--- src/rtl/song_nav_controller_pkg.sv ---
// Shared constants for the song navigation front-end: play modes and button roles.
package song_nav_controller_pkg;

  localparam logic [2:0] MODE_AUTO   = 3'b011;
  localparam logic [2:0] MODE_MANUAL = 3'b001;
  localparam logic [2:0] MODE_LEARN  = 3'b111;

  localparam int BTN_PREV  = 0;
  localparam int BTN_PAUSE = 1;
  localparam int BTN_NEXT  = 2;

endpackage

--- src/rtl/song_nav_controller_btn_debounce.sv ---
// Single-button debouncer: one registered press pulse after GAP consecutive high samples,
// plus an optional hold-repeat pulse every REPEAT cycles (REPEAT=0 builds no repeat logic).
module btn_debounce #(
  parameter int CNT_W  = 25,
  parameter int GAP    = 4,
  parameter int REPEAT = 0
) (
  input  logic clk,
  input  logic rst_n,
  input  logic clr,
  input  logic btn,
  output logic press
);

  localparam logic [CNT_W-1:0] GAP_C = CNT_W'(GAP);

  logic [CNT_W-1:0] cnt_q, cnt_d;
  logic             press_q, press_d;
  logic             rpt_fire;

  always_comb begin
    cnt_d   = cnt_q;
    press_d = 1'b0;
    if (clr || !btn) begin
      cnt_d = '0;
    end else begin
      if (cnt_q != GAP_C) cnt_d = cnt_q + 1'b1;
      press_d = (cnt_q == GAP_C - 1'b1) || rpt_fire;
    end
  end

  generate
    if (REPEAT > 0) begin : g_rpt
      localparam int RW = $clog2(REPEAT + 1);
      logic [RW-1:0] rpt_q;
      logic          hold;

      // Repeat timing starts only once the debounce counter has saturated.
      assign hold     = btn && !clr && (cnt_q == GAP_C);
      assign rpt_fire = hold && (rpt_q == RW'(REPEAT - 1));

      always_ff @(posedge clk) begin
        if (!rst_n || !hold) rpt_q <= '0;
        else if (rpt_fire)   rpt_q <= '0;
        else                 rpt_q <= rpt_q + 1'b1;
      end
    end else begin : g_norpt
      assign rpt_fire = 1'b0;
    end
  endgenerate

  always_ff @(posedge clk) begin
    if (!rst_n) begin
      cnt_q   <= '0;
      press_q <= 1'b0;
    end else begin
      cnt_q   <= cnt_d;
      press_q <= press_d;
    end
  end

  assign press = press_q;

endmodule

--- src/rtl/song_nav_controller.sv ---
// Button front-end: debounced press pulses drive prev/next song selection and pause toggling.
// Optional macro SONG_NAV_AUTO_REPEAT_EN enables hold-repeat on the prev/next buttons.
`ifndef GAP
`define GAP 2000000
`endif
module song_nav_controller
  import song_nav_controller_pkg::*;
#(
  parameter int N_BTN      = 3,
  parameter int CNT_W      = 25,
  parameter int GAP        = `GAP,
  parameter int NUM_SONGS  = 4,
  parameter int SONG_W     = 2,
  parameter int REPEAT_GAP = 2 * `GAP
) (
  input  logic              clk,
  input  logic              rst_n,
  input  logic [2:0]        mode,
  input  logic [N_BTN-1:0]  button,
  output logic [N_BTN-1:0]  press,
  output logic              pause,
  output logic [SONG_W-1:0] song_num,
  output logic              song_changed
);

  localparam logic [SONG_W-1:0] LAST_SONG = SONG_W'(NUM_SONGS - 1);

  generate
    if (N_BTN < 3 || GAP < 1 || REPEAT_GAP < 1 || NUM_SONGS < 2 ||
        (2 ** SONG_W) < NUM_SONGS) begin : g_bad_param
      $error("song_nav_controller: illegal parameter combination");
    end
  endgenerate

  logic              auto_en, sel_en;
  logic [N_BTN-1:0]  clr, press_w;
  logic [SONG_W-1:0] song_q, song_d;
  logic              pause_q, pause_d;
  logic              changed_q, changed_d;

  assign auto_en = (mode == MODE_AUTO);
  assign sel_en  = (mode == MODE_AUTO) || (mode == MODE_LEARN);

  generate
    for (genvar i = 0; i < N_BTN; i++) begin : g_btn
`ifdef SONG_NAV_AUTO_REPEAT_EN
      localparam int RPT = (i == BTN_PREV || i == BTN_NEXT) ? REPEAT_GAP : 0;
`else
      localparam int RPT = 0;
`endif
      // Gated buttons lose their count so a mode change restarts debouncing.
      if (i == BTN_PREV || i == BTN_NEXT) begin : g_sel
        assign clr[i] = !sel_en;
      end else if (i == BTN_PAUSE) begin : g_pause
        assign clr[i] = !auto_en;
      end else begin : g_free
        assign clr[i] = 1'b0;
      end

      btn_debounce #(
        .CNT_W  (CNT_W),
        .GAP    (GAP),
        .REPEAT (RPT)
      ) u_db (
        .clk   (clk),
        .rst_n (rst_n),
        .clr   (clr[i]),
        .btn   (button[i]),
        .press (press_w[i])
      );
    end
  endgenerate

  always_comb begin
    song_d    = song_q;
    changed_d = 1'b0;
    pause_d   = pause_q;
    if (!sel_en) begin
      song_d = '0;
    end else if (press_w[BTN_PREV] ^ press_w[BTN_NEXT]) begin
      changed_d = 1'b1;
      if (press_w[BTN_NEXT]) song_d = (song_q == LAST_SONG) ? '0 : song_q + 1'b1;
      else                   song_d = (song_q == '0) ? LAST_SONG : song_q - 1'b1;
    end
    // A song change wins over a simultaneous pause toggle.
    if (!auto_en || changed_d)  pause_d = 1'b0;
    else if (press_w[BTN_PAUSE]) pause_d = !pause_q;
  end

  always_ff @(posedge clk) begin
    if (!rst_n) begin
      song_q    <= '0;
      pause_q   <= 1'b0;
      changed_q <= 1'b0;
    end else begin
      song_q    <= song_d;
      pause_q   <= pause_d;
      changed_q <= changed_d;
    end
  end

  assign press        = press_w;
  assign song_num     = song_q;
  assign pause        = pause_q;
  assign song_changed = changed_q;

endmodule
--- config.mk ---
export PLATFORM = asap7
export DESIGN_NAME = song_nav_controller
export DESIGN_NICKNAME = d
export VERILOG_FILES = /design/src/rtl/song_nav_controller_pkg.sv /design/src/rtl/song_nav_controller_btn_debounce.sv /design/src/rtl/song_nav_controller.sv
export SDC_FILE = /design/constraint.sdc
export NUM_CORES = 1
export LEC_CHECK = 0
export BUFFER_PORTS_ARGS = -buffer_cell BUFx4_ASAP7_75t_R
export CELL_PAD_IN_SITES_DETAIL_PLACEMENT = 2
export CELL_PAD_IN_SITES_GLOBAL_PLACEMENT = 2
export CORE_ASPECT_RATIO = 2
export CORE_MARGIN = 1.5
export CORE_UTILIZATION = 33
export CORNER = TC
export DETAILED_ROUTE_END_ITERATION = 8
export GPL_ROUTABILITY_DRIVEN = 1
export GPL_TIMING_DRIVEN = 0
export PLACE_DENSITY_LB_ADDON = 0.1
export SLEW_MARGIN = 30
export SYNTH_ARGS = -nofsm -noshare
export SYNTH_HDL_FRONTEND = slang
export SYNTH_SLANG_ARGS = --single-unit
--- constraint.sdc ---
# times in ps, capacitances in fF
create_clock -name clk -period 480 [get_ports clk]
set_input_delay 96 -clock clk [delete_from_list [all_inputs] [get_ports clk]]
set_output_delay 96 -clock clk [all_outputs]
set_load 5 [all_outputs]
--- asap7_excerpts/config.mk ---
# Some lines of asap7/config.mk
# A value set with ?= is a default, which the design's own settings replace.
export DONT_USE_CELLS          = *x1p*_ASAP7* *xp*_ASAP7*
export DONT_USE_CELLS          += SDF* ICG*
export IO_PLACER_H             ?= M4
export IO_PLACER_V             ?= M5
export MIN_ROUTING_LAYER       ?= M2
export MIN_CLK_ROUTING_LAYER   ?= M4
export MAX_ROUTING_LAYER       ?= M7
--- asap7_excerpts/tech.lef ---
# Some lines of asap7/lef/asap7_tech_1x_201209.lef
LAYER M1
  TYPE ROUTING ;
  DIRECTION VERTICAL ;
  PITCH 0.036 ;
  WIDTH 0.018 ;
END M1
LAYER M2
  TYPE ROUTING ;
  DIRECTION HORIZONTAL ;
  WIDTH 0.018 ;
  PITCH 0.045 0.036 ;
END M2
LAYER M3
  TYPE ROUTING ;
  DIRECTION VERTICAL ;
  PITCH 0.036 ;
  WIDTH 0.018 ;
END M3
LAYER M4
  TYPE ROUTING ;
  DIRECTION HORIZONTAL ;
  PITCH 0.048 ;
  WIDTH 0.024 ;
END M4
LAYER M5
  TYPE ROUTING ;
  DIRECTION VERTICAL ;
  PITCH 0.048 ;
  WIDTH 0.024 ;
END M5
LAYER M6
  TYPE ROUTING ;
  DIRECTION HORIZONTAL ;
  PITCH 0.064 ;
  WIDTH 0.032 ;
END M6
LAYER M7
  TYPE ROUTING ;
  DIRECTION VERTICAL ;
  PITCH 0.064 ;
  WIDTH 0.032 ;
  TYPE ROUTING ;
  DIRECTION VERTICAL ;
END M7
# Some lines of asap7/lef/asap7sc7p5t_28_R_1x_220121a.lef
SITE asap7sc7p5t
  CLASS CORE ;
  SIZE 0.054 BY 0.270 ;
END asap7sc7p5t
--- asap7_excerpts/setRC.tcl ---
# Some lines of asap7/setRC.tcl
# Resistance in kohm and capacitance in fF, per um of wire. Final timing uses extracted values instead.
set_layer_rc -layer M2 -resistance 4.62311E-02 -capacitance 1.84542E-01
set_layer_rc -layer M3 -resistance 3.63251E-02 -capacitance 1.53955E-01
set_layer_rc -layer M4 -resistance 2.03083E-02 -capacitance 1.89434E-01
set_layer_rc -layer M5 -resistance 1.93005E-02 -capacitance 1.71593E-01
set_layer_rc -layer M6 -resistance 1.18619E-02 -capacitance 1.76146E-01
set_layer_rc -layer M7 -resistance 1.25311E-02 -capacitance 1.47030E-01
set_wire_rc -signal -resistance 3.23151E-02 -capacitance 1.73323E-01
set_wire_rc -clock -resistance 5.13971E-02 -capacitance 1.44549E-01
--- asap7_excerpts/cells.lib ---
/* Parts of the Liberty data used for synthesis and timing (excerpt, values as in the source). It
   holds, for a selection of cell families, the type with the most total area after synthesis of the
   first run. Some cells of the worst setup path after layout of the first run are included. Some of
   that path's arcs have their delay table, with only the index points near the path's slews and
   loads. The other tables are samples, cut to their first index points. All files have the units
   and conditions of the first. Other cells, attributes and tables are omitted. */
/* asap7/lib/NLDM/asap7sc7p5t_AO_RVT_TT_nldm_211120.lib.gz */
library (asap7sc7p5t_AO_RVT_TT_nldm_211120) {
  delay_model : table_lookup;
  capacitive_load_unit (1,ff);
  leakage_power_unit : "1pW";
  time_unit : "1ps";
  voltage_unit : "1V";
  input_threshold_pct_fall : 50;
  input_threshold_pct_rise : 50;
  nom_temperature : 25;
  nom_voltage : 0.7;
  output_threshold_pct_fall : 50;
  output_threshold_pct_rise : 50;
  slew_lower_threshold_pct_fall : 10;
  slew_lower_threshold_pct_rise : 10;
  slew_upper_threshold_pct_fall : 90;
  slew_upper_threshold_pct_rise : 90;
  operating_conditions (PVT_0P7V_25C) {
    process : 1;
    temperature : 25;
    voltage : 0.7;
  }
  lu_table_template (delay_template_7x7_x1) {
    variable_1 : input_net_transition;
    variable_2 : total_output_net_capacitance;
  }
  cell (AOI211x1_ASAP7_75t_R) {
    area : 0.17496;
    pin (Y) {
      direction : output;
      function : "(!A1 * !B * !C) + (!A2 * !B * !C)";
      timing () {
        related_pin : "A2";
        timing_sense : negative_unate;
        timing_type : combinational;
        cell_rise (delay_template_7x7_x1) {
          index_1 ("20, 40");
          index_2 ("0.72, 1.44");
          values ( \
            "16.4811, 20.8567", \
            "19.1619, 24.1677" \
          );
        }
      }
    }
    pin (A1) {
      direction : input;
      capacitance : 0.821352;
      rise_capacitance : 0.813361;
      fall_capacitance : 0.821352;
    }
    pin (A2) {
      direction : input;
      capacitance : 0.905058;
      rise_capacitance : 0.889274;
      fall_capacitance : 0.905058;
    }
    pin (B) {
      direction : input;
      capacitance : 0.880672;
      rise_capacitance : 0.866963;
      fall_capacitance : 0.880672;
    }
    pin (C) {
      direction : input;
      capacitance : 0.96419;
      rise_capacitance : 0.96419;
      fall_capacitance : 0.96351;
    }
  }
}
/* asap7/lib/NLDM/asap7sc7p5t_INVBUF_RVT_TT_nldm_220122.lib.gz */
library (asap7sc7p5t_INVBUF_RVT_TT_nldm_211120) {
  lu_table_template (delay_template_7x7_x1) {
    variable_1 : input_net_transition;
    variable_2 : total_output_net_capacitance;
  }
  cell (BUFx3_ASAP7_75t_R) {
    area : 0.08748;
    pin (Y) {
      direction : output;
      function : "A";
      timing () {
        related_pin : "A";
        timing_sense : positive_unate;
        timing_type : combinational;
        cell_fall (delay_template_7x7_x1) {
          index_1 ("10, 20");
          index_2 ("5.76, 11.52, 23.04");
          values ( \
            "24.3236, 30.9962, 43.6936", \
            "27.9728, 34.4761, 47.1618" \
          );
        }
      }
    }
    pin (A) {
      direction : input;
      capacitance : 0.62959;
      rise_capacitance : 0.62959;
      fall_capacitance : 0.629566;
    }
  }
}
/* asap7/lib/NLDM/asap7sc7p5t_OA_RVT_TT_nldm_211120.lib.gz */
library (asap7sc7p5t_OA_RVT_TT_nldm_211120) {
  cell (OAI21x1_ASAP7_75t_R) {
    area : 0.11664;
    leakage_power () {
      value : 140.085;
    }
    pin (Y) {
      direction : output;
      function : "(!A1 * !A2) + (!B)";
    }
    pin (A1) {
      direction : input;
      capacitance : 1.1124;
      rise_capacitance : 1.1124;
      fall_capacitance : 1.09705;
    }
    pin (A2) {
      direction : input;
      capacitance : 0.952497;
      rise_capacitance : 0.952497;
      fall_capacitance : 0.952422;
    }
    pin (B) {
      direction : input;
      capacitance : 1.25069;
      rise_capacitance : 1.24855;
      fall_capacitance : 1.25069;
    }
  }
}
/* asap7/lib/NLDM/asap7sc7p5t_SEQ_RVT_TT_nldm_220123.lib */
library (asap7sc7p5t_SEQ_RVT_TT_nldm_220123) {
  lu_table_template (delay_template_7x7) {
    variable_1 : input_net_transition;
    variable_2 : total_output_net_capacitance;
  }
  power_lut_template (passive_power_template_7x1) {
    variable_1 : input_transition_time;
  }
  cell (DFFHQNx1_ASAP7_75t_R) {
    area : 0.2916;
    leakage_power () {
      value : 229.737;
    }
    pin (QN) {
      direction : output;
      function : "IQN";
      timing () {
        related_pin : "CLK";
        timing_sense : non_unate;
        timing_type : rising_edge;
        cell_fall (delay_template_7x7) {
          index_1 ("20, 40");
          index_2 ("2.88, 5.76, 11.52");
          values ( \
            "63.9543, 76.3841, 97.0178", \
            "69.5821, 82.014, 102.663" \
          );
        }
      }
    }
    pin (CLK) {
      direction : input;
      capacitance : 0.474736;
      rise_capacitance : 0.474467;
      fall_capacitance : 0.474736;
      internal_power () {
        when : "(!D * !QN)";
        fall_power (passive_power_template_7x1) {
          index_1 ("5, 10");
          values ( \
            "0.573837, 0.570405" \
          );
        }
      }
    }
    pin (D) {
      direction : input;
      capacitance : 0.558822;
      rise_capacitance : 0.558822;
      fall_capacitance : 0.555706;
    }
    ff (IQN,IQNN) {
      clocked_on : "CLK";
      next_state : "!D";
    }
  }
}
/* asap7/lib/NLDM/asap7sc7p5t_SIMPLE_RVT_TT_nldm_211120.lib.gz */
library (asap7sc7p5t_SIMPLE_RVT_TT_nldm_211120) {
  lu_table_template (delay_template_7x7_x1) {
    variable_1 : input_net_transition;
    variable_2 : total_output_net_capacitance;
  }
  power_lut_template (power_template_7x7_x1) {
    variable_1 : input_transition_time;
    variable_2 : total_output_net_capacitance;
  }
  cell (AND3x1_ASAP7_75t_R) {
    area : 0.08748;
    leakage_power () {
      value : 100.76;
    }
    pin (Y) {
      direction : output;
      function : "(A * B * C)";
      internal_power () {
        related_pin : "C";
        rise_power (power_template_7x7_x1) {
          index_1 ("5, 10, 20");
          index_2 ("0.72, 1.44, 2.88");
          values ( \
            "0.0961498, 0.100344, 0.104852", \
            "0.092988, 0.09699, 0.101525", \
            "0.0883267, 0.0919577, 0.0942104" \
          );
        }
      }
    }
    pin (A) {
      direction : input;
      capacitance : 0.589755;
      rise_capacitance : 0.589102;
      fall_capacitance : 0.589755;
    }
    pin (B) {
      direction : input;
      capacitance : 0.553015;
      rise_capacitance : 0.553015;
      fall_capacitance : 0.541101;
    }
    pin (C) {
      direction : input;
      capacitance : 0.55229;
      rise_capacitance : 0.55229;
      fall_capacitance : 0.539277;
    }
  }
  cell (OR3x1_ASAP7_75t_R) {
    area : 0.08748;
    pin (Y) {
      direction : output;
      function : "(A) + (B) + (C)";
      timing () {
        related_pin : "C";
        timing_sense : positive_unate;
        timing_type : combinational;
        cell_fall (delay_template_7x7_x1) {
          index_1 ("10, 20, 40, 80");
          index_2 ("0.72, 1.44, 2.88, 5.76");
          values ( \
            "29.074, 32.6708, 38.621, 48.8835", \
            "31.1625, 34.7543, 40.6799, 50.9759", \
            "34.8504, 38.4776, 44.4442, 54.7112", \
            "40.131, 43.9123, 50.0861, 60.5315" \
          );
        }
      }
    }
    pin (A) {
      direction : input;
      capacitance : 0.591509;
      rise_capacitance : 0.591509;
      fall_capacitance : 0.589412;
    }
    pin (B) {
      direction : input;
      capacitance : 0.553062;
      rise_capacitance : 0.541743;
      fall_capacitance : 0.553062;
    }
    pin (C) {
      direction : input;
      capacitance : 0.553348;
      rise_capacitance : 0.540973;
      fall_capacitance : 0.553348;
    }
  }
  cell (OR5x1_ASAP7_75t_R) {
    area : 0.11664;
    pin (Y) {
      direction : output;
      function : "(A) + (B) + (C) + (D) + (E)";
      timing () {
        related_pin : "A";
        timing_sense : positive_unate;
        timing_type : combinational;
        cell_fall (delay_template_7x7_x1) {
          index_1 ("40, 80, 160");
          index_2 ("2.88, 5.76");
          values ( \
            "56.6735, 68.7139", \
            "66.1094, 78.1715", \
            "79.4528, 91.5553" \
          );
        }
      }
      timing () {
        related_pin : "E";
        timing_sense : positive_unate;
        timing_type : combinational;
        cell_fall (delay_template_7x7_x1) {
          index_1 ("40, 80, 160");
          index_2 ("0.72, 1.44");
          values ( \
            "51.6454, 56.1852", \
            "56.4926, 61.1164", \
            "62.7173, 67.5539" \
          );
        }
      }
    }
    pin (A) {
      direction : input;
      capacitance : 0.516661;
      rise_capacitance : 0.516661;
      fall_capacitance : 0.515297;
    }
    pin (B) {
      direction : input;
      capacitance : 0.469667;
      rise_capacitance : 0.458156;
      fall_capacitance : 0.469667;
    }
    pin (C) {
      direction : input;
      capacitance : 0.468006;
      rise_capacitance : 0.456165;
      fall_capacitance : 0.468006;
    }
    pin (D) {
      direction : input;
      capacitance : 0.468636;
      rise_capacitance : 0.457041;
      fall_capacitance : 0.468636;
    }
    pin (E) {
      direction : input;
      capacitance : 0.505944;
      rise_capacitance : 0.493509;
      fall_capacitance : 0.505944;
    }
  }
}
; ---- Word-level counts from Yosys, hierarchy flattened
; Index checks and enable logic that the tools add are counted.
[word_totals]
regBits = 82
in_bits = 8
output_inout_bits = 7
word_cells = 47
[classes]
n_addsub = 5
n_eq_ne = 9
n_mux = 5
n_bitwise = 2
reduce_logical = 17
[ops]
columns = cell, n
row1 = $add A25 B1 Y25 const B, 3
row2 = $eq A25 B21 Y1 const B, 3
row3 = $ne A25 B21 Y1 const B, 3
row4 = $reduce_or A2 Y1, 4
row5 = $logic_not A1 Y1, 6
row6 = $mux W2, 3
row7 = $logic_or A1 B1 Y1, 5
row8 = $eq A3 B2 Y1 const B, 1
row9 = $eq A3 B3 Y1 const B, 1
row10 = $add A2 B1 Y2 const B, 1
row11 = $eq A2 B2 Y1 const B, 1
row12 = $logic_not A2 Y1, 1
row13 = $mux W1, 2
row14 = $reduce_and A2 Y1, 1
row15 = $sub A2 B1 Y2 const B, 1
row16 = $not A1 Y1, 1
row17 = $xor A1 B1 Y1, 1

; ---- Depth between registers and ports, before layout
; Gate-level depths: netlist of the first run.
[depth]
word_depth = 5
depth_mapped = 7
mapped_depth_nobuf = 5

; ---- Cells and area by module
; Synthesis of the first run repeated with hierarchy kept, for this count alone.
[hier_totals]
hier_cells = 402
area_unflattened_um2 = 55.739
[modules_own_cells]
columns = module, n_inst, cells_each, area_each_um2, seq_area_each_um2
row1 = btn_debounce, 3, 125, 17.525, 7.582
row2 = song_nav_controller, 1, 27, 3.164, 1.166

; ---- Worst setup path after synthesis of the first run
; Ideal clock, no wire load.
[synth_path]
path_type = register -> register
from = reg g_btn[0].u_db.cnt_q[0]
to = reg g_btn[0].u_db.cnt_q[21]
setup_ps = 20.8
arrival_time_ps = 303.1
required_ps = 459.2
setup_slack_ps = 156.1
path_stages_with_launch = 8
synth_period_minus_slack_ps = 323.9
cell_sequence = DFFHQNx1 OR5x1 BUFx3 OR4x2 OR3x1 BUFx6f OR4x1 AOI21x1
[synth_between]
elab_chain_cells = 1
word_cells_on_any_way = 2
classes_between = add/sub: 1 / eq/ne: 1
[synth_lines]
columns = element, line_no
row1 = start: declaration, song_nav_controller_btn_debounce.sv:17  ; logic [CNT_W-1:0] cnt_q, cnt_d;
row2 = start signal: assignment, song_nav_controller_btn_debounce.sv:57  ; cnt_q <= cnt_d;
row3 = $add A25 B1 Y25 or $ne A25 B21 Y1 (tied branches), song_nav_controller_btn_debounce.sv:27  ; if (cnt_q != GAP_C) cnt_d = cnt_q + 1'b1;
; Parallel ways exist; a longest one is shown, timed or not.
; A chain may end at the register's enable or synchronous reset.

; ---- Final worst setup path of the first run
[layout_path]
from = reg g_btn[2].u_db.cnt_q[0]
to = reg g_btn[2].u_db.cnt_q[20]
[layout_between]
elab_chain_cells = 1
word_cells_on_any_way = 2
classes_between = add/sub: 1 / eq/ne: 1
[layout_lines]
columns = element, line_no
row1 = start: declaration, song_nav_controller_btn_debounce.sv:17
row2 = start signal: assignment, song_nav_controller_btn_debounce.sv:57
row3 = $add A25 B1 Y25 or $ne A25 B21 Y1 (tied branches), song_nav_controller_btn_debounce.sv:27
; Parallel ways exist; a longest one is shown, timed or not.

; ---- The excerpt's cells in the synthesized netlist of the first run
[synth_cells_by_type]
columns = cell, n, total_area_um2
row1 = DFFHQNx1, 82, 23.911
row2 = AND3x1, 48, 4.199
row3 = OAI21x1, 29, 3.383
row4 = OR3x1, 30, 2.624
row5 = OR5x1, 7, 0.816
row6 = AOI211x1, 2, 0.350
row7 = BUFx3, 4, 0.350
row8 = types not in the excerpt (19), 188, 17.715
row9 = all cells, 390, 53.348

; ---- Cell delays on the worst setup path of the routed design of the first run
; Extracted parasitics: loads include the wires, and delays are computed at the effective capacitance, not at the whole load.
[layout_launch]
path_type = register -> register
launch_clk_at_ps = 65.2
[layout_arcs]
columns = cell, pins, edge_in_out, wire_delay_in_ps, input_transition_ps, load_fF, cell_delay_ps, out_arrival_ps
row1 = DFFHQNx1, CLK -> QN, rise -> fall, 0.0, 25.1, 4.79, 73.3, 138.5
row2 = OR5x1, A -> Y, fall -> fall, 0.6, 49.8, 5.20, 68.1, 207.2
row3 = OR5x1, E -> Y, fall -> fall, 1.2, 49.9, 0.85, 53.6, 262.1
row4 = BUFx3, A -> Y, fall -> fall, 0.1, 17.1, 6.09, 26.6, 288.8
row5 = OR3x2, B -> Y, fall -> fall, 1.6, 19.9, 5.22, 46.9, 337.2
row6 = OR3x1, C -> Y, fall -> fall, 1.0, 29.4, 1.84, 38.0, 376.2
row7 = AOI211x1, A2 -> Y, fall -> rise, 0.3, 20.9, 0.78, 16.9, 393.4
[layout_path_end]
arrival_time_ps = 393.5
required_ps = 530.6
setup_slack_ps = 137.0

==> results of run 1 <==
[worst reg2reg max path, stage delays in order, from the launching register on]
cell	delay [ps]
DFFHQNx1_ASAP7_75t_R	73
OR5x1_ASAP7_75t_R	69
OR5x1_ASAP7_75t_R	55
BUFx3_ASAP7_75t_R	27
OR3x2_ASAP7_75t_R	48
OR3x1_ASAP7_75t_R	39
AOI211x1_ASAP7_75t_R	17
[power groups by stage]
stage	clock, W	sequential, W	combinational, W
3_3_place_gp	0	0.000210	0.00000555
6_report	0.000142	0.000201	0.00000544
3_5_place_dp	0	0.000210	0.00000553
4_1_cts	0.000146	0.000201	0.00000556
5_1_grt	0.000152	0.000201	0.00000575
2_1_floorplan	0	0.000210	0.00000310
[registers in the layout, indices dropped and copies added, names as in the netlist]
| register | cells |
|---|---|
| g_btn.u_db.press | 3 |
| pause | 1 |
| song_changed | 1 |
| g_btn.u_db.cnt_q | 75 |
| song_num | 2 |
[cell usage after synthesis, types with 2 or more instances]
library cell | count | area (sq um)
AND2x2_ASAP7_75t_R | 18 | 1.57
AND3x1_ASAP7_75t_R | 48 | 4.20
AND4x1_ASAP7_75t_R | 19 | 1.94
AND5x1_ASAP7_75t_R | 3 | 0.350
AOI211x1_ASAP7_75t_R | 2 | 0.350
AOI21x1_ASAP7_75t_R | 9 | 1.05
BUFx2_ASAP7_75t_R | 17 | 1.24
BUFx3_ASAP7_75t_R | 4 | 0.350
DFFHQNx1_ASAP7_75t_R | 82 | 23.9
INVx1_ASAP7_75t_R | 24 | 1.05
NAND2x1_ASAP7_75t_R | 28 | 2.45
NOR2x1_ASAP7_75t_R | 2 | 0.175
NOR3x1_ASAP7_75t_R | 2 | 0.321
OA211x2_ASAP7_75t_R | 6 | 0.700
OA21x2_ASAP7_75t_R | 9 | 0.919
OAI21x1_ASAP7_75t_R | 29 | 3.38
OR2x2_ASAP7_75t_R | 13 | 1.14
OR3x1_ASAP7_75t_R | 30 | 2.62
OR4x1_ASAP7_75t_R | 19 | 1.94
OR5x1_ASAP7_75t_R | 7 | 0.816
XNOR2x2_ASAP7_75t_R | 5 | 0.802
XOR2x2_ASAP7_75t_R | 10 | 1.60
[placed cells by master (no fill, tap or decap), drive strengths merged]
cell type	instances
DFFHQN	82
BUF	50
AND3	49
OR3	31
OAI21	29
NAND2	28
INV	24
OR4	20
AND4	19
AND2	18
OR2	13
XOR2	10
OA21	9
AOI21	9
OR5	7
OA211	6
XNOR2	5
AND5	3
NOR3	2
NOR2	2
AOI211	2
[routing by layer]
metal / vias up / GRT usage [%] / wire length [um] / share of wire [%]
M7: - / 0 / 0 / 0
M6: 0 / 0 / 0 / 0
M5: 0 / 2.03 / 23 / 2.3
M4: 16 / 1.29 / 25 / 2.4
M3: 57 / 12.3 / 604 / 59
M2: 1878 / 9.09 / 368 / 36
M1: 1428 / - / - / -
[through the flow]
stage                     hold slack (ps)  setup slack (ps)
after global placement               56.7               139
after global routing                 47.9               124
after CTS                            50.7               136
after floorplan                      53.0               156
final                                52.9               137
after detailed placement             58.6               135
[final cells by class]
class | count | area share, %
buffer | 22 | 2.87
sequential | 82 | 39.5
multi-input combinational | 262 | 44.0
timing repair buffer | 14 | 2.36
inverter | 24 | 1.73
clock buffer | 14 | 3.16
tap | 132 | 6.36
[worst paths after layout]
check / startpoint / end / slack, ps / cells past startpoint
hold / removal: button[2] / g_btn[2].u_db.cnt_q[1]$_SDFFE_PP0P_ / 53 / 2
setup / recovery: g_btn[2].u_db.cnt_q[0]$_SDFFE_PP0P_ / g_btn[2].u_db.cnt_q[20]$_SDFFE_PP0P_ / 137 / 6
setup reg to reg: g_btn[2].u_db.cnt_q[0]$_SDFFE_PP0P_ / g_btn[2].u_db.cnt_q[20]$_SDFFE_PP0P_ / 137 / 6
hold reg to reg: g_btn[0].u_db.cnt_q[21]$_SDFFE_PP0P_ / g_btn[0].u_db.cnt_q[21]$_SDFFE_PP0P_ / 57 / 1
[cells by family after synthesis]
group           synth area share [%]
buf+inv                         5.22
flops                           44.8
compound gates                  12.0
simple gates                    33.5
xor+xnor                        4.51
==> impl_summary.txt, run 1 <==
----------------------------------------------------
[Route]
  First DRT Iteration DRCs ... 62
  Remaining DRCs ... 0
  Routed len/inst ... 1.86 um
  Number of vias after detailed routing ... 3379
  DRT Pass-1 Iters ... 2
  Final Routed Wirelength ... 1.02 mm
  Routed via count divided by cell count ... just over 6
  Post-DRT Antenna Nets ... 0

[Pwr]
  Proportion of power drawn by combinational gates ... roughly 1.6%
  Cell leakage power ... 54.7 nW
  Clock power share ... 40.8%
  Register share of total power ... approximately 58%
  Internal power summed over all cells ... 0.000278 W
  Total power of the final layout ... 0.000349 W
  Worst supply voltage drop on vdd ... 1.37 mV
  Net switching power ... 0.0000709 W
  Fraction of power spent switching nets ... 20.3%
  Power density over the cells ... 5760 mW/mm^2

[CTS]
  Clock tree from TritonCTS ... built
  Post-CTS Repair Setup Buffers ... 0
  Clock Path Buffers ... 2
  CTS Root Buffer Type ... BUFx4_ASAP7_75t_R
  H-tree levels ... 3
  Cells resized by post-CTS repair ... 0
  Hold buffers post-CTS ... 0
  CTS clk-pin slew, worst paths ... 25 ps
  Clock latency on the worst-skew pair ... 66 ps
  Clock sink count ... between 80 and 90
  Number of buffers created by CTS ... 9

[Synthesis]
  Share of flip-flops with an asynchronous set or reset ... 0%
  Post-synthesis instance area ... approximately 53 sq um
  Mapped Nets ... 398
  Warning count from the yosys run ... 1
  Most used DFF post-synth ... DFFHQNx1_ASAP7_75t_R
  Post-Synthesis Cells ... slightly below 400
  Mean instance size in the synthesized netlist ... ~0.14 sq um
  Count of different cell masters after synthesis ... 26
  Portion of the post-synthesis area used by sequential elements ... between 40% and 50%
  Number of storage elements in the synthesis netlist ... 82

[Placed design]
  DP Wirelength ... 784 um
  Quantity of I/O buffers inserted on ports ... 14
  Placed cells ... 536
  Placed Instance Area ... approximately 60 sq um
  Routability cong. ... 0.489

[Worst setup path]
  Critical Path, Cell by Cell ... OR5x1 -> OR5x1 -> BUFx3 -> OR3x2 -> OR3x1 -> AOI211x1
  Category of the most critical setup path ... register to register
  CP top delay family ... simple AND/OR/NAND/NOR gates
  Largest fanout on the critical path ... 6
  Crit path arrival time ... between 300 and 400 ps
  Bufs and invs on worst path ... 1
  Kind of start point of the critical path ... register
  Worst path most repeated cell ... OR5x1_ASAP7_75t_R
  Kind of end point of the critical path ... register
  Required time reported for the critical path endpoint ... 531 ps
  Crit-path slowest cell ... DFFHQNx1_ASAP7_75t_R
  Delay contributed by the slowest stage of the critical path ... roughly 73 ps

[Final layout]
  Fraction of layout instances using a drive strength above 1 ... 27.3%
  Storage element area ... around 24 sq um
  Area overhead of the layout relative to synthesis ... 13.5%
  Net total in the final layout ... roughly 420
  Final instance area ... 60.5 sq um
  Fill count ... 946
  Final instance count without filler cells ... 550
  Area of the multi-input gates ... 26.7 sq um
  Count of antenna diodes in the layout ... 0
  Final standard cell utilization of the core ... 37.9%

[Status]
  Status ... completed

[GRT]
  Total global routing overflow ... 0
  Gr usage total ... 5.17%
  Via count of the first global-routing pass ... 3496
  First-pass GRT wire length ... between 1.5 and 2 mm
  Maximum number of pins on one net before global-route repair ... 13

[STA]
  Count of endpoints failing setup in the final report ... 0
  Max-slew headroom ... 80.8%
  Time the worst path needs with I/O delays and setup ... 343 ps
  Worst clock skew on the final layout ... 4.62 ps
  Final slew viol count ... 0
  Actual slew at the worst max-slew pin ... just over 60 ps
  Number of failing hold endpoints at the final stage ... 0
  Setup Total Neg Slack ... 0 ps
  RSZ-0062 raised after global routing ... false
  Final period utilization ... between 70% and 80%
  Maximum clock rate ... 2.92 GHz

[Die]
  Std-Cell Rows ... 66
  Num ports ... 15
  Chip Width ... roughly 12 um
  Core outline area ... 160 sq um
  Starting utilization of the core area ... 33.4%
  Die height ... approximately 21 um
  Area of the die ... 252 sq um

[Worst hold path]
  Worst min-delay path category ... input pin to register

[Job]
  Max-cap violations ... 0

----------------------------------------------------
Power figures use the tool's default switching activity.
==> run 2, diff against run 1 <==
--- a/config.mk
+++ b/config.mk
@@ -5,6 +5,7 @@
 export SDC_FILE = /design/constraint.sdc
 export NUM_CORES = 1
 export LEC_CHECK = 0
+export ABC_AREA = 1
 export BUFFER_PORTS_ARGS = -buffer_cell BUFx4_ASAP7_75t_R
 export CELL_PAD_IN_SITES_DETAIL_PLACEMENT = 2
 export CELL_PAD_IN_SITES_GLOBAL_PLACEMENT = 2
==> constraint.sdc (replaced) <==
# times in ps, capacitances in fF
create_clock -name clk -period 300 [get_ports clk]
set_input_delay 60 -clock clk [delete_from_list [all_inputs] [get_ports clk]]
set_output_delay 60 -clock clk [all_outputs]
set_load 5 [all_outputs]
==> run 2 against run 1 <==
  * Sequential cell count did not move
  * Design area rose by 23%
  * Maximum frequency rose by 29%
  * Non-clock buffer count fell by 12
==> impl_summary.txt, run 2 <==
----------------------------------------------------
[Status]
  Status ... completed (unchanged)

[Worst hold path]
  Hold Path Stages ... 3 (was 2)
  Endpoint of the worst hold-timing path ... pause$_SDFFE_PP0P_ (was g_btn[2].u_db.cnt_q[1]$_SDFFE_PP0P_)
  Worst min-delay path category ... input pin to register (unchanged)
  Hold path startpoint ... mode[2] (was button[2])

[Worst setup path]
  Required time reported for the critical path endpoint ... 356 ps (was 531 ps)
  Register-to-register path setup slack ... 35 ps (was 137 ps)
  Crit-path slowest cell ... DFFHQNx1_ASAP7_75t_R (unchanged)
  Delay contributed by the slowest stage of the critical path ... 77 ps (was 73 ps)
  Kind of end point of the critical path ... register (unchanged)
  Kind of start point of the critical path ... register (unchanged)
  Largest fanout on the critical path ... 7 (was 6)
  Category of the most critical setup path ... register to register (unchanged)
  Crit path arrival time ... 321 ps (was 394 ps)
  Critical Path, Cell by Cell ... NOR2x1 -> NAND2x1 -> NOR2x2 -> NAND2x1 -> XNOR2x2 -> NOR2x1 (was OR5x1 -> OR5x1 -> BUFx3 -> OR3x2 -> OR3x1 -> AOI211x1)
  Path depth of the worst reg2reg path ... 6 (unchanged)
  Startpoint of the worst register-to-register path ... g_btn[1].u_db.cnt_q[7]$_SDFFE_PP0P_ (was g_btn[2].u_db.cnt_q[0]$_SDFFE_PP0P_)
  Reg-to-reg critical path endpoint ... g_btn[1].u_db.cnt_q[16]$_SDFFE_PP0P_ (was g_btn[2].u_db.cnt_q[20]$_SDFFE_PP0P_)

[Pwr]
  Fraction of power spent switching nets ... 22.5% (was 20.3%)
  Register share of total power ... 56.6% (was 57.7%)
  Internal power summed over all cells ... 0.000441 W (was 0.000278 W)
  Net switching power ... 0.000128 W (was 0.0000709 W)
  Proportion of power drawn by combinational gates ... 2.1% (was 1.6%)
  Power density over the cells ... 7630 mW/mm^2 (was 5760 mW/mm^2)
  Cell leakage power ... 61.7 nW (was 54.7 nW)
  Clock power share ... 41.4% (was 40.8%)
  Worst supply voltage drop on vdd ... 2.35 mV (was 1.37 mV)

[Die]
  Die height ... 23.1 um (was 21.0 um)
  Starting utilization of the core area ... 33.4% (about the same)
  Std-Cell Rows ... 74 (was 66)
  Num ports ... 15 (unchanged)
  Chip Width ... 13.1 um (was 12.0 um)
  Area of the die ... 302 sq um (was 252 sq um)
  Core outline area ... 200 sq um (was 160 sq um)

[GRT]
  Total global routing overflow ... 0 (unchanged)
  First-pass GRT wire length ... 2.13 mm (was 1.67 mm)
  Gr usage total ... 5.54% (was 5.17%)
  Via count of the first global-routing pass ... 4433 (was 3496)
  Maximum number of pins on one net before global-route repair ... 15 (was 13)

[STA]
  Count of endpoints failing setup in the final report ... 0 (unchanged)
  Worst clock skew on the final layout ... 4.65 ps (was 4.62 ps)
  Maximum clock rate ... 3.78 GHz (was 2.92 GHz)
  Actual slew at the worst max-slew pin ... 60.7 ps (was 61.4 ps)
  RSZ-0062 raised after global routing ... false (unchanged)
  Setup Total Neg Slack ... 0 ps (unchanged)
  Post-Route Hold Slack ... 19.8 ps (was 52.9 ps)
  Time the worst path needs with I/O delays and setup ... 265 ps (was 343 ps)
  Max-slew headroom ... 81.0% (was 80.8%)
  Final slew viol count ... 0 (unchanged)
  Number of failing hold endpoints at the final stage ... 0 (unchanged)
  Final period utilization ... 88.3% (was 71.5%)

[Route]
  Total length of routed M3 wires ... 610 um (was 604 um)
  M4 Wirelength ... 36 um (was 25 um)
  DRT Pass-1 Iters ... 2 (unchanged)
  Number of vias after detailed routing ... 4202 (was 3379)
  M2 Routed Length ... 585 um (was 368 um)
  Routed via count divided by cell count ... 5.68 (was 6.14)
  Final Routed Wirelength ... 1.26 mm (was 1.02 mm)
  First DRT Iteration DRCs ... 54 (was 62)
  Remaining DRCs ... 0 (unchanged)
  Post-DRT Antenna Nets ... 0 (unchanged)
  Routed len/inst ... 1.70 um (was 1.86 um)

[Final layout]
  Register with the most flip-flops ... g_btn.u_db.cnt_q (unchanged)
  Count of antenna diodes in the layout ... 0 (unchanged)
  Net total in the final layout ... 595 (was 423)
  Number of flip-flops in the largest register ... 75 (unchanged)
  Fraction of layout instances using a drive strength above 1 ... 18.6% (was 27.3%)
  Most common cell after layout, fill and taps aside ... NOR2x1_ASAP7_75t_R (was DFFHQNx1_ASAP7_75t_R)
  Area overhead of the layout relative to synthesis ... 11.6% (was 13.5%)
  Top library cells by usage in the layout, fill and taps aside ... NOR2x1_ASAP7_75t_R, NAND2x1_ASAP7_75t_R, DFFHQNx1_ASAP7_75t_R (was DFFHQNx1_ASAP7_75t_R, AND3x1_ASAP7_75t_R, OR3x1_ASAP7_75t_R)

[CTS]
  Clock latency on the worst-skew pair ... 67 ps (was 66 ps)
  H-tree levels ... 3 (unchanged)
  Hold buffers post-CTS ... 0 (unchanged)
  Clock Path Buffers ... 2 (unchanged)
  Post-CTS Repair Setup Buffers ... 0 (unchanged)
  CTS clk-pin slew, worst paths ... 28 ps (was 25 ps)
  Number of buffers created by CTS ... 9 (unchanged)
  Clock tree from TritonCTS ... built (unchanged)
  CTS Root Buffer Type ... BUFx4_ASAP7_75t_R (unchanged)
  Cells resized by post-CTS repair ... 0 (unchanged)
  Clock sink count ... 82 (unchanged)

[Synthesis]
  Cell types with the highest counts after synthesis ... NOR2x1_ASAP7_75t_R, NAND2x1_ASAP7_75t_R, DFFHQNx1_ASAP7_75t_R, INVx1_ASAP7_75t_R, AND3x1_ASAP7_75t_R (was DFFHQNx1_ASAP7_75t_R, AND3x1_ASAP7_75t_R, OR3x1_ASAP7_75t_R, OAI21x1_ASAP7_75t_R, NAND2x1_ASAP7_75t_R)
  Post-synthesis instance area ... 66.7 sq um (was 53.3 sq um)
  Ranking of synthesized cells by area ... DFFHQNx1_ASAP7_75t_R, NOR2x1_ASAP7_75t_R, NAND2x1_ASAP7_75t_R (was DFFHQNx1_ASAP7_75t_R, AND3x1_ASAP7_75t_R, OAI21x1_ASAP7_75t_R)
  Proportion of netlist area held by the largest area contributor ... 35.8% (was 44.8%)
  Most used DFF post-synth ... DFFHQNx1_ASAP7_75t_R (unchanged)
  Warning count from the yosys run ... 1 (unchanged)
  Mean instance size in the synthesized netlist ... 0.119 sq um (was 0.137 sq um)
  Post-Synthesis Cells ... 562 (was 390)
  Biggest area consumer among synthesized cells ... DFFHQNx1_ASAP7_75t_R (unchanged)
  Count of different cell masters after synthesis ... 27 (was 26)
  Portion of the post-synthesis area used by sequential elements ... 35.8% (was 44.8%)
  Number of storage elements in the synthesis netlist ... 82 (unchanged)
  Share of flip-flops with an asynchronous set or reset ... 0% (unchanged)
  Cell with the most instances after synthesis ... NOR2x1_ASAP7_75t_R (was DFFHQNx1_ASAP7_75t_R)
  Mapped Nets ... 570 (was 398)

[Placed design]
  Quantity of I/O buffers inserted on ports ... 14 (unchanged)
  DP Wirelength ... 990 um (was 784 um)
  Routability cong. ... 0.514 (was 0.489)

[Job]
  Max-cap violations ... 0 (unchanged)

----------------------------------------------------
run 2: cell count changes in the layout (fill, tap and decap cells not counted), moves of 13 or more:
cell	previous run	this run
NOR2x1_ASAP7_75t_R	2	101
AO21x1_ASAP7_75t_R	0	13
BUFx2_ASAP7_75t_R	17	4
INVx1_ASAP7_75t_R	24	72
OR2x2_ASAP7_75t_R	13	0
NAND2x1_ASAP7_75t_R	28	84
OR3x1_ASAP7_75t_R	30	4
OR4x1_ASAP7_75t_R	19	1
run 2: how the worst max path moves through the flow:
| stage | end | from | cells past startpoint | slack (ps) |
|---|---|---|---|---|
| floorplan | g_btn[0].u_db.cnt_q[17]$_SDFFE_PP0P_ | g_btn[0].u_db.cnt_q[0]$_SDFFE_PP0P_ | 7 | 57 |
| global placement | g_btn[0].u_db.cnt_q[23]$_SDFFE_PP0P_ | rst_n | 7 | 14 |
| detailed placement | g_btn[0].u_db.cnt_q[23]$_SDFFE_PP0P_ | rst_n | 7 | 14 |
| CTS | g_btn[1].u_db.cnt_q[16]$_SDFFE_PP0P_ | g_btn[1].u_db.cnt_q[7]$_SDFFE_PP0P_ | 6 | 34 |
| global route | g_btn[1].u_db.cnt_q[16]$_SDFFE_PP0P_ | g_btn[1].u_db.cnt_q[7]$_SDFFE_PP0P_ | 6 | 23 |
| finish | g_btn[1].u_db.cnt_q[16]$_SDFFE_PP0P_ | g_btn[1].u_db.cnt_q[7]$_SDFFE_PP0P_ | 6 | 35 |
run 2: per-stage QoR:
step | instances | area [sq um] | total power (W) | utilization (%) | setup WS (ps)
floorplan | 562 | 66.7 | 0.000344 | - | 56.7
global placement | 724 | 72.5 | 0.000348 | 36.3 | 13.8
detailed placement | 724 | 72.5 | 0.000348 | 36.3 | 13.9
CTS | 740 | 74.5 | 0.000576 | 37.3 | 34.0
global route | 740 | 74.5 | 0.000587 | 37.3 | 23.1
finish | 740 | 74.5 | 0.000569 | 37.3 | 35.1
run 2: area by class of cell:
| class | instances | area [sq um] |
|---|---|---|
| Sequential cell | 82 | 23.9 |
| Fill cell | 1260 | 125 |
| Inverter | 76 | 3.40 |
| Clock inverter | 4 | 0.350 |
| Buffer | 10 | 0.933 |
| Clock buffer | 12 | 1.68 |
| Tap cell | 148 | 4.32 |
| Multi-Input combinational cell | 394 | 38.5 |
| Timing Repair Buffer | 14 | 1.43 |
run 2: logic make-up after synthesis:
| family | Yosys count | share of synthesized area, % |
|---|---|---|
| and+or+nand+nor | 310 | 43.7 |
| buffers and inverters | 86 | 6.49 |
| DFF | 82 | 35.8 |
| AOI/OAI and AO/OA | 79 | 12.8 |
| xor gates and xnor gates | 5 | 1.22 |
run 2: critical path: cells and delay by family (launching register included):
| family | cells | cell delay (ps) |
|---|---|---|
| xor+xnor | 1 | 43 |
| flops | 1 | 77 |
| simple gates | 5 | 132 |
run 2: metal layers:
metal / part of all wire, % / GRT usage [%]
M6: 0 / 0
M2: 46 / 13.1
M4: 2.9 / 1.25
M3: 48 / 10.7
M7: 0 / 0
M5: 2.1 / 1.96
run 2: power groups by stage:
stage | combinational (W) | clock [W] | sequential (W)
CTS | 0.0000119 | 0.000243 | 0.000322
detailed placement | 0.0000119 | 0 | 0.000336
global placement | 0.0000118 | 0 | 0.000336
global route | 0.0000125 | 0.000253 | 0.000322
finish | 0.0000117 | 0.000235 | 0.000322
floorplan | 0.00000796 | 0 | 0.000336
==> run 3, diff against run 2 <==
--- a/config.mk
+++ b/config.mk
@@ -15,8 +15,8 @@
 export CORNER = TC
 export DETAILED_ROUTE_END_ITERATION = 8
 export GPL_ROUTABILITY_DRIVEN = 1
-export GPL_TIMING_DRIVEN = 0
-export PLACE_DENSITY_LB_ADDON = 0.1
+export GPL_TIMING_DRIVEN = 1
+export PLACE_DENSITY = 0.73
 export SLEW_MARGIN = 30
 export SYNTH_ARGS = -nofsm -noshare
 export SYNTH_HDL_FRONTEND = slang
==> run 3 against run 2 <==
  * Largest cell class unchanged
  * Sequential share of layout area rose by 0.23 points
  * Global-route usage fell by 0.15 points
  * Critical endpoint is now g_btn[0].u_db.cnt_q[17]$_SDFFE_PP0P_
  * Design area is 0.70% lower
==> impl_summary.txt, run 3 (synthesis results as in run 2) <==
----------------------------------------------------
[Status]
  Status ... completed (unchanged)

[Worst setup path]
  Startpoint of the worst register-to-register path ... g_btn[0].u_db.cnt_q[0]$_SDFFE_PP0P_ (was g_btn[1].u_db.cnt_q[7]$_SDFFE_PP0P_)
  Path depth of the worst reg2reg path ... 7 (was 6)
  Register-to-register path setup slack ... 35 ps (about the same)
  End of the critical path ... g_btn[0].u_db.cnt_q[17]$_SDFFE_PP0P_ (was g_btn[1].u_db.cnt_q[16]$_SDFFE_PP0P_)
  Launching instance or port of the critical path ... g_btn[0].u_db.cnt_q[0]$_SDFFE_PP0P_ (was g_btn[1].u_db.cnt_q[7]$_SDFFE_PP0P_)
  Kind of start point of the critical path ... register (unchanged)
  Reg-to-reg critical path endpoint ... g_btn[0].u_db.cnt_q[17]$_SDFFE_PP0P_ (was g_btn[1].u_db.cnt_q[16]$_SDFFE_PP0P_)
  Required time reported for the critical path endpoint ... 355 ps (was 356 ps)
  Kind of end point of the critical path ... register (unchanged)
  Category of the most critical setup path ... register to register (unchanged)
  Largest fanout on the critical path ... 10 (was 7)
  Crit path arrival time ... 319 ps (was 321 ps)

[Route]
  Number of vias after detailed routing ... 4207 (was 4202)
  Post-DRT Antenna Nets ... 0 (unchanged)
  Highest Signal Layer ... M5 (unchanged)
  M4 Wirelength ... 45 um (was 36 um)
  Total length of routed M3 wires ... 620 um (was 610 um)
  Final Routed Wirelength ... 1.23 mm (was 1.26 mm)
  First DRT Iteration DRCs ... 48 (was 54)
  Remaining DRCs ... 0 (unchanged)
  M2 Routed Length ... 536 um (was 585 um)
  Routed via count divided by cell count ... 5.71 (was 5.68)
  DRT Pass-1 Iters ... 2 (unchanged)
  Routed len/inst ... 1.67 um (was 1.70 um)

[CTS]
  Number of buffers created by CTS ... 9 (unchanged)
  Clock sink count ... 82 (unchanged)
  Post-CTS Repair Setup Buffers ... 0 (unchanged)
  H-tree levels ... 3 (unchanged)
  Clock Path Buffers ... 2 (unchanged)
  CTS Root Buffer Type ... BUFx4_ASAP7_75t_R (unchanged)
  Clock latency on the worst-skew pair ... 67 ps (about the same)
  Cells resized by post-CTS repair ... 0 (unchanged)
  Clock tree from TritonCTS ... built (unchanged)
  CTS clk-pin slew, worst paths ... 25 ps (was 28 ps)
  Hold buffers post-CTS ... 0 (unchanged)

[GRT]
  Gr usage total ... 5.38% (was 5.54%)
  First-pass GRT wire length ... 2.07 mm (was 2.13 mm)
  Via count of the first global-routing pass ... 4475 (was 4433)
  Maximum number of pins on one net before global-route repair ... 19 (was 15)
  Total global routing overflow ... 0 (unchanged)

[Pwr]
  Fraction of power spent switching nets ... 21.2% (was 22.5%)
  Clock power share ... 39.4% (was 41.4%)
  Worst supply voltage drop on vdd ... 2.01 mV (was 2.35 mV)
  Cell leakage power ... 60.6 nW (was 61.7 nW)
  Register share of total power ... 58.6% (was 56.6%)
  Power density over the cells ... 7430 mW/mm^2 (was 7630 mW/mm^2)
  Net switching power ... 0.000117 W (was 0.000128 W)
  Internal power summed over all cells ... 0.000433 W (was 0.000441 W)
  Proportion of power drawn by combinational gates ... 2.0% (was 2.1%)

[Placed design]
  DP Wirelength ... 959 um (was 990 um)
  Quantity of I/O buffers inserted on ports ... 14 (unchanged)
  Placed Instance Area ... 72.2 sq um (was 72.5 sq um)
  Routability cong. ... 0.506 (was 0.514)

[STA]
  Count of endpoints failing setup in the final report ... 0 (unchanged)
  Max-slew headroom ... 79.3% (was 81.0%)
  Time the worst path needs with I/O delays and setup ... 265 ps (about the same)
  Maximum clock rate ... 3.78 GHz (about the same)
  Number of failing hold endpoints at the final stage ... 0 (unchanged)
  Worst clock skew on the final layout ... 4.94 ps (was 4.65 ps)
  Setup Total Neg Slack ... 0 ps (unchanged)
  Post-Route Hold Slack ... 22.0 ps (was 19.8 ps)
  Final period utilization ... 88.3% (about the same)
  Final slew viol count ... 0 (unchanged)
  RSZ-0062 raised after global routing ... false (unchanged)
  Actual slew at the worst max-slew pin ... 66.2 ps (was 60.7 ps)

[Die]
  Starting utilization of the core area ... 33.4% (unchanged)
  Core outline area ... 200 sq um (unchanged)
  Num ports ... 15 (unchanged)
  Die height ... 23.1 um (unchanged)
  Std-Cell Rows ... 74 (unchanged)
  Area of the die ... 302 sq um (unchanged)
  Chip Width ... 13.1 um (unchanged)

[Final layout]
  Most common cell after layout, fill and taps aside ... NOR2x1_ASAP7_75t_R (unchanged)
  Area overhead of the layout relative to synthesis ... 10.9% (was 11.6%)
  Fraction of layout instances using a drive strength above 1 ... 18.2% (was 18.6%)
  Top library cells by usage in the layout, fill and taps aside ... NOR2x1_ASAP7_75t_R, NAND2x1_ASAP7_75t_R, DFFHQNx1_ASAP7_75t_R (unchanged)
  Net total in the final layout ... 592 (was 595)
  Number of flip-flops in the largest register ... 75 (unchanged)
  Fill count ... 1223 (was 1260)
  Final instance area ... 74.0 sq um (was 74.5 sq um)
  Storage element area ... 23.9 sq um (unchanged)
  Register with the most flip-flops ... g_btn.u_db.cnt_q (unchanged)
  Area of the multi-input gates ... 38.5 sq um (unchanged)
  Count of antenna diodes in the layout ... 0 (unchanged)

[Worst hold path]
  Worst min-delay path category ... input pin to register (unchanged)

[Job]
  Max-cap violations ... 0 (unchanged)

----------------------------------------------------
==> run 3: cell count changes in the layout (fill, tap and decap cells not counted), moves of 2 or more <==
cell	previous run	this run
INVx3_ASAP7_75t_R	3	1
BUFx2_ASAP7_75t_R	4	2
BUFx6f_ASAP7_75t_R	2	0
INVx5_ASAP7_75t_R	2	0
BUFx3_ASAP7_75t_R	4	7
BUFx4f_ASAP7_75t_R	1	3
==> run 3: metal layers <==
metal	vias up	GRT usage, %
M7	-	0
M6	0	0
M5	0	1.78
M4	15	1.88
M3	63	10.7
M2	2304	11.9
M1	1825	-
==> run 3: metrics by stage <==
step / total power, W / instances / util [%] / setup WS (ps)
floorplan: 0.000344 / 562 / - / 56.7
global placement: 0.000347 / 721 / 36.2 / 28.2
detailed placement: 0.000347 / 721 / 36.2 / 25.2
CTS: 0.000557 / 737 / 37.1 / 34.7
global route: 0.000566 / 737 / 37.1 / 23.6
finish: 0.000550 / 737 / 37.1 / 35.2
==> run 3: cell type report <==
cell class / count / share of cell area, %
well taps: 148 / 5.83
clock buffers: 16 / 2.46
flip-flops and latches: 82 / 32.3
inverters: 76 / 4.59
repair buffers: 21 / 2.76
multi-input cells: 394 / 52.0
==> run 3: worst min path at each step <==
| stage | startpoint | endpoint | slack, ps | cells after the start |
|---|---|---|---|---|
| after floorplan | g_btn[2].u_db.cnt_q[23]$_SDFFE_PP0P_ | g_btn[2].u_db.cnt_q[23]$_SDFFE_PP0P_ | 55 | 1 |
| after global placement | g_btn[2].u_db.cnt_q[23]$_SDFFE_PP0P_ | g_btn[2].u_db.cnt_q[23]$_SDFFE_PP0P_ | 57 | 1 |
| after detailed placement | g_btn[1].u_db.cnt_q[22]$_SDFFE_PP0P_ | g_btn[1].u_db.cnt_q[22]$_SDFFE_PP0P_ | 57 | 1 |
| after CTS | mode[2] | pause$_SDFFE_PP0P_ | 18 | 3 |
| after global routing | mode[2] | pause$_SDFFE_PP0P_ | 16 | 3 |
| final | mode[2] | pause$_SDFFE_PP0P_ | 22 | 3 |
==> run 3: power by group through the flow <==
stage | Clock (W) | Combinational, W | Sequential, W
after CTS | 0.000224 | 0.0000113 | 0.000322
after global routing | 0.000233 | 0.0000118 | 0.000322
after floorplan | 0 | 0.00000796 | 0.000336
after detailed placement | 0 | 0.0000112 | 0.000336
after global placement | 0 | 0.0000111 | 0.000336
final | 0.000217 | 0.0000111 | 0.000322
==> run 3: critical path: stages, from the launching register on <==
cell and delay (ps):
DFFHQNx1_ASAP7_75t_R 70, NOR2x2_ASAP7_75t_R 24, NAND2x2_ASAP7_75t_R 24, NOR2x2_ASAP7_75t_R 34
NAND2x2_ASAP7_75t_R 42, INVx2_ASAP7_75t_R 16, AO21x2_ASAP7_75t_R 30, NOR2x2_ASAP7_75t_R 9
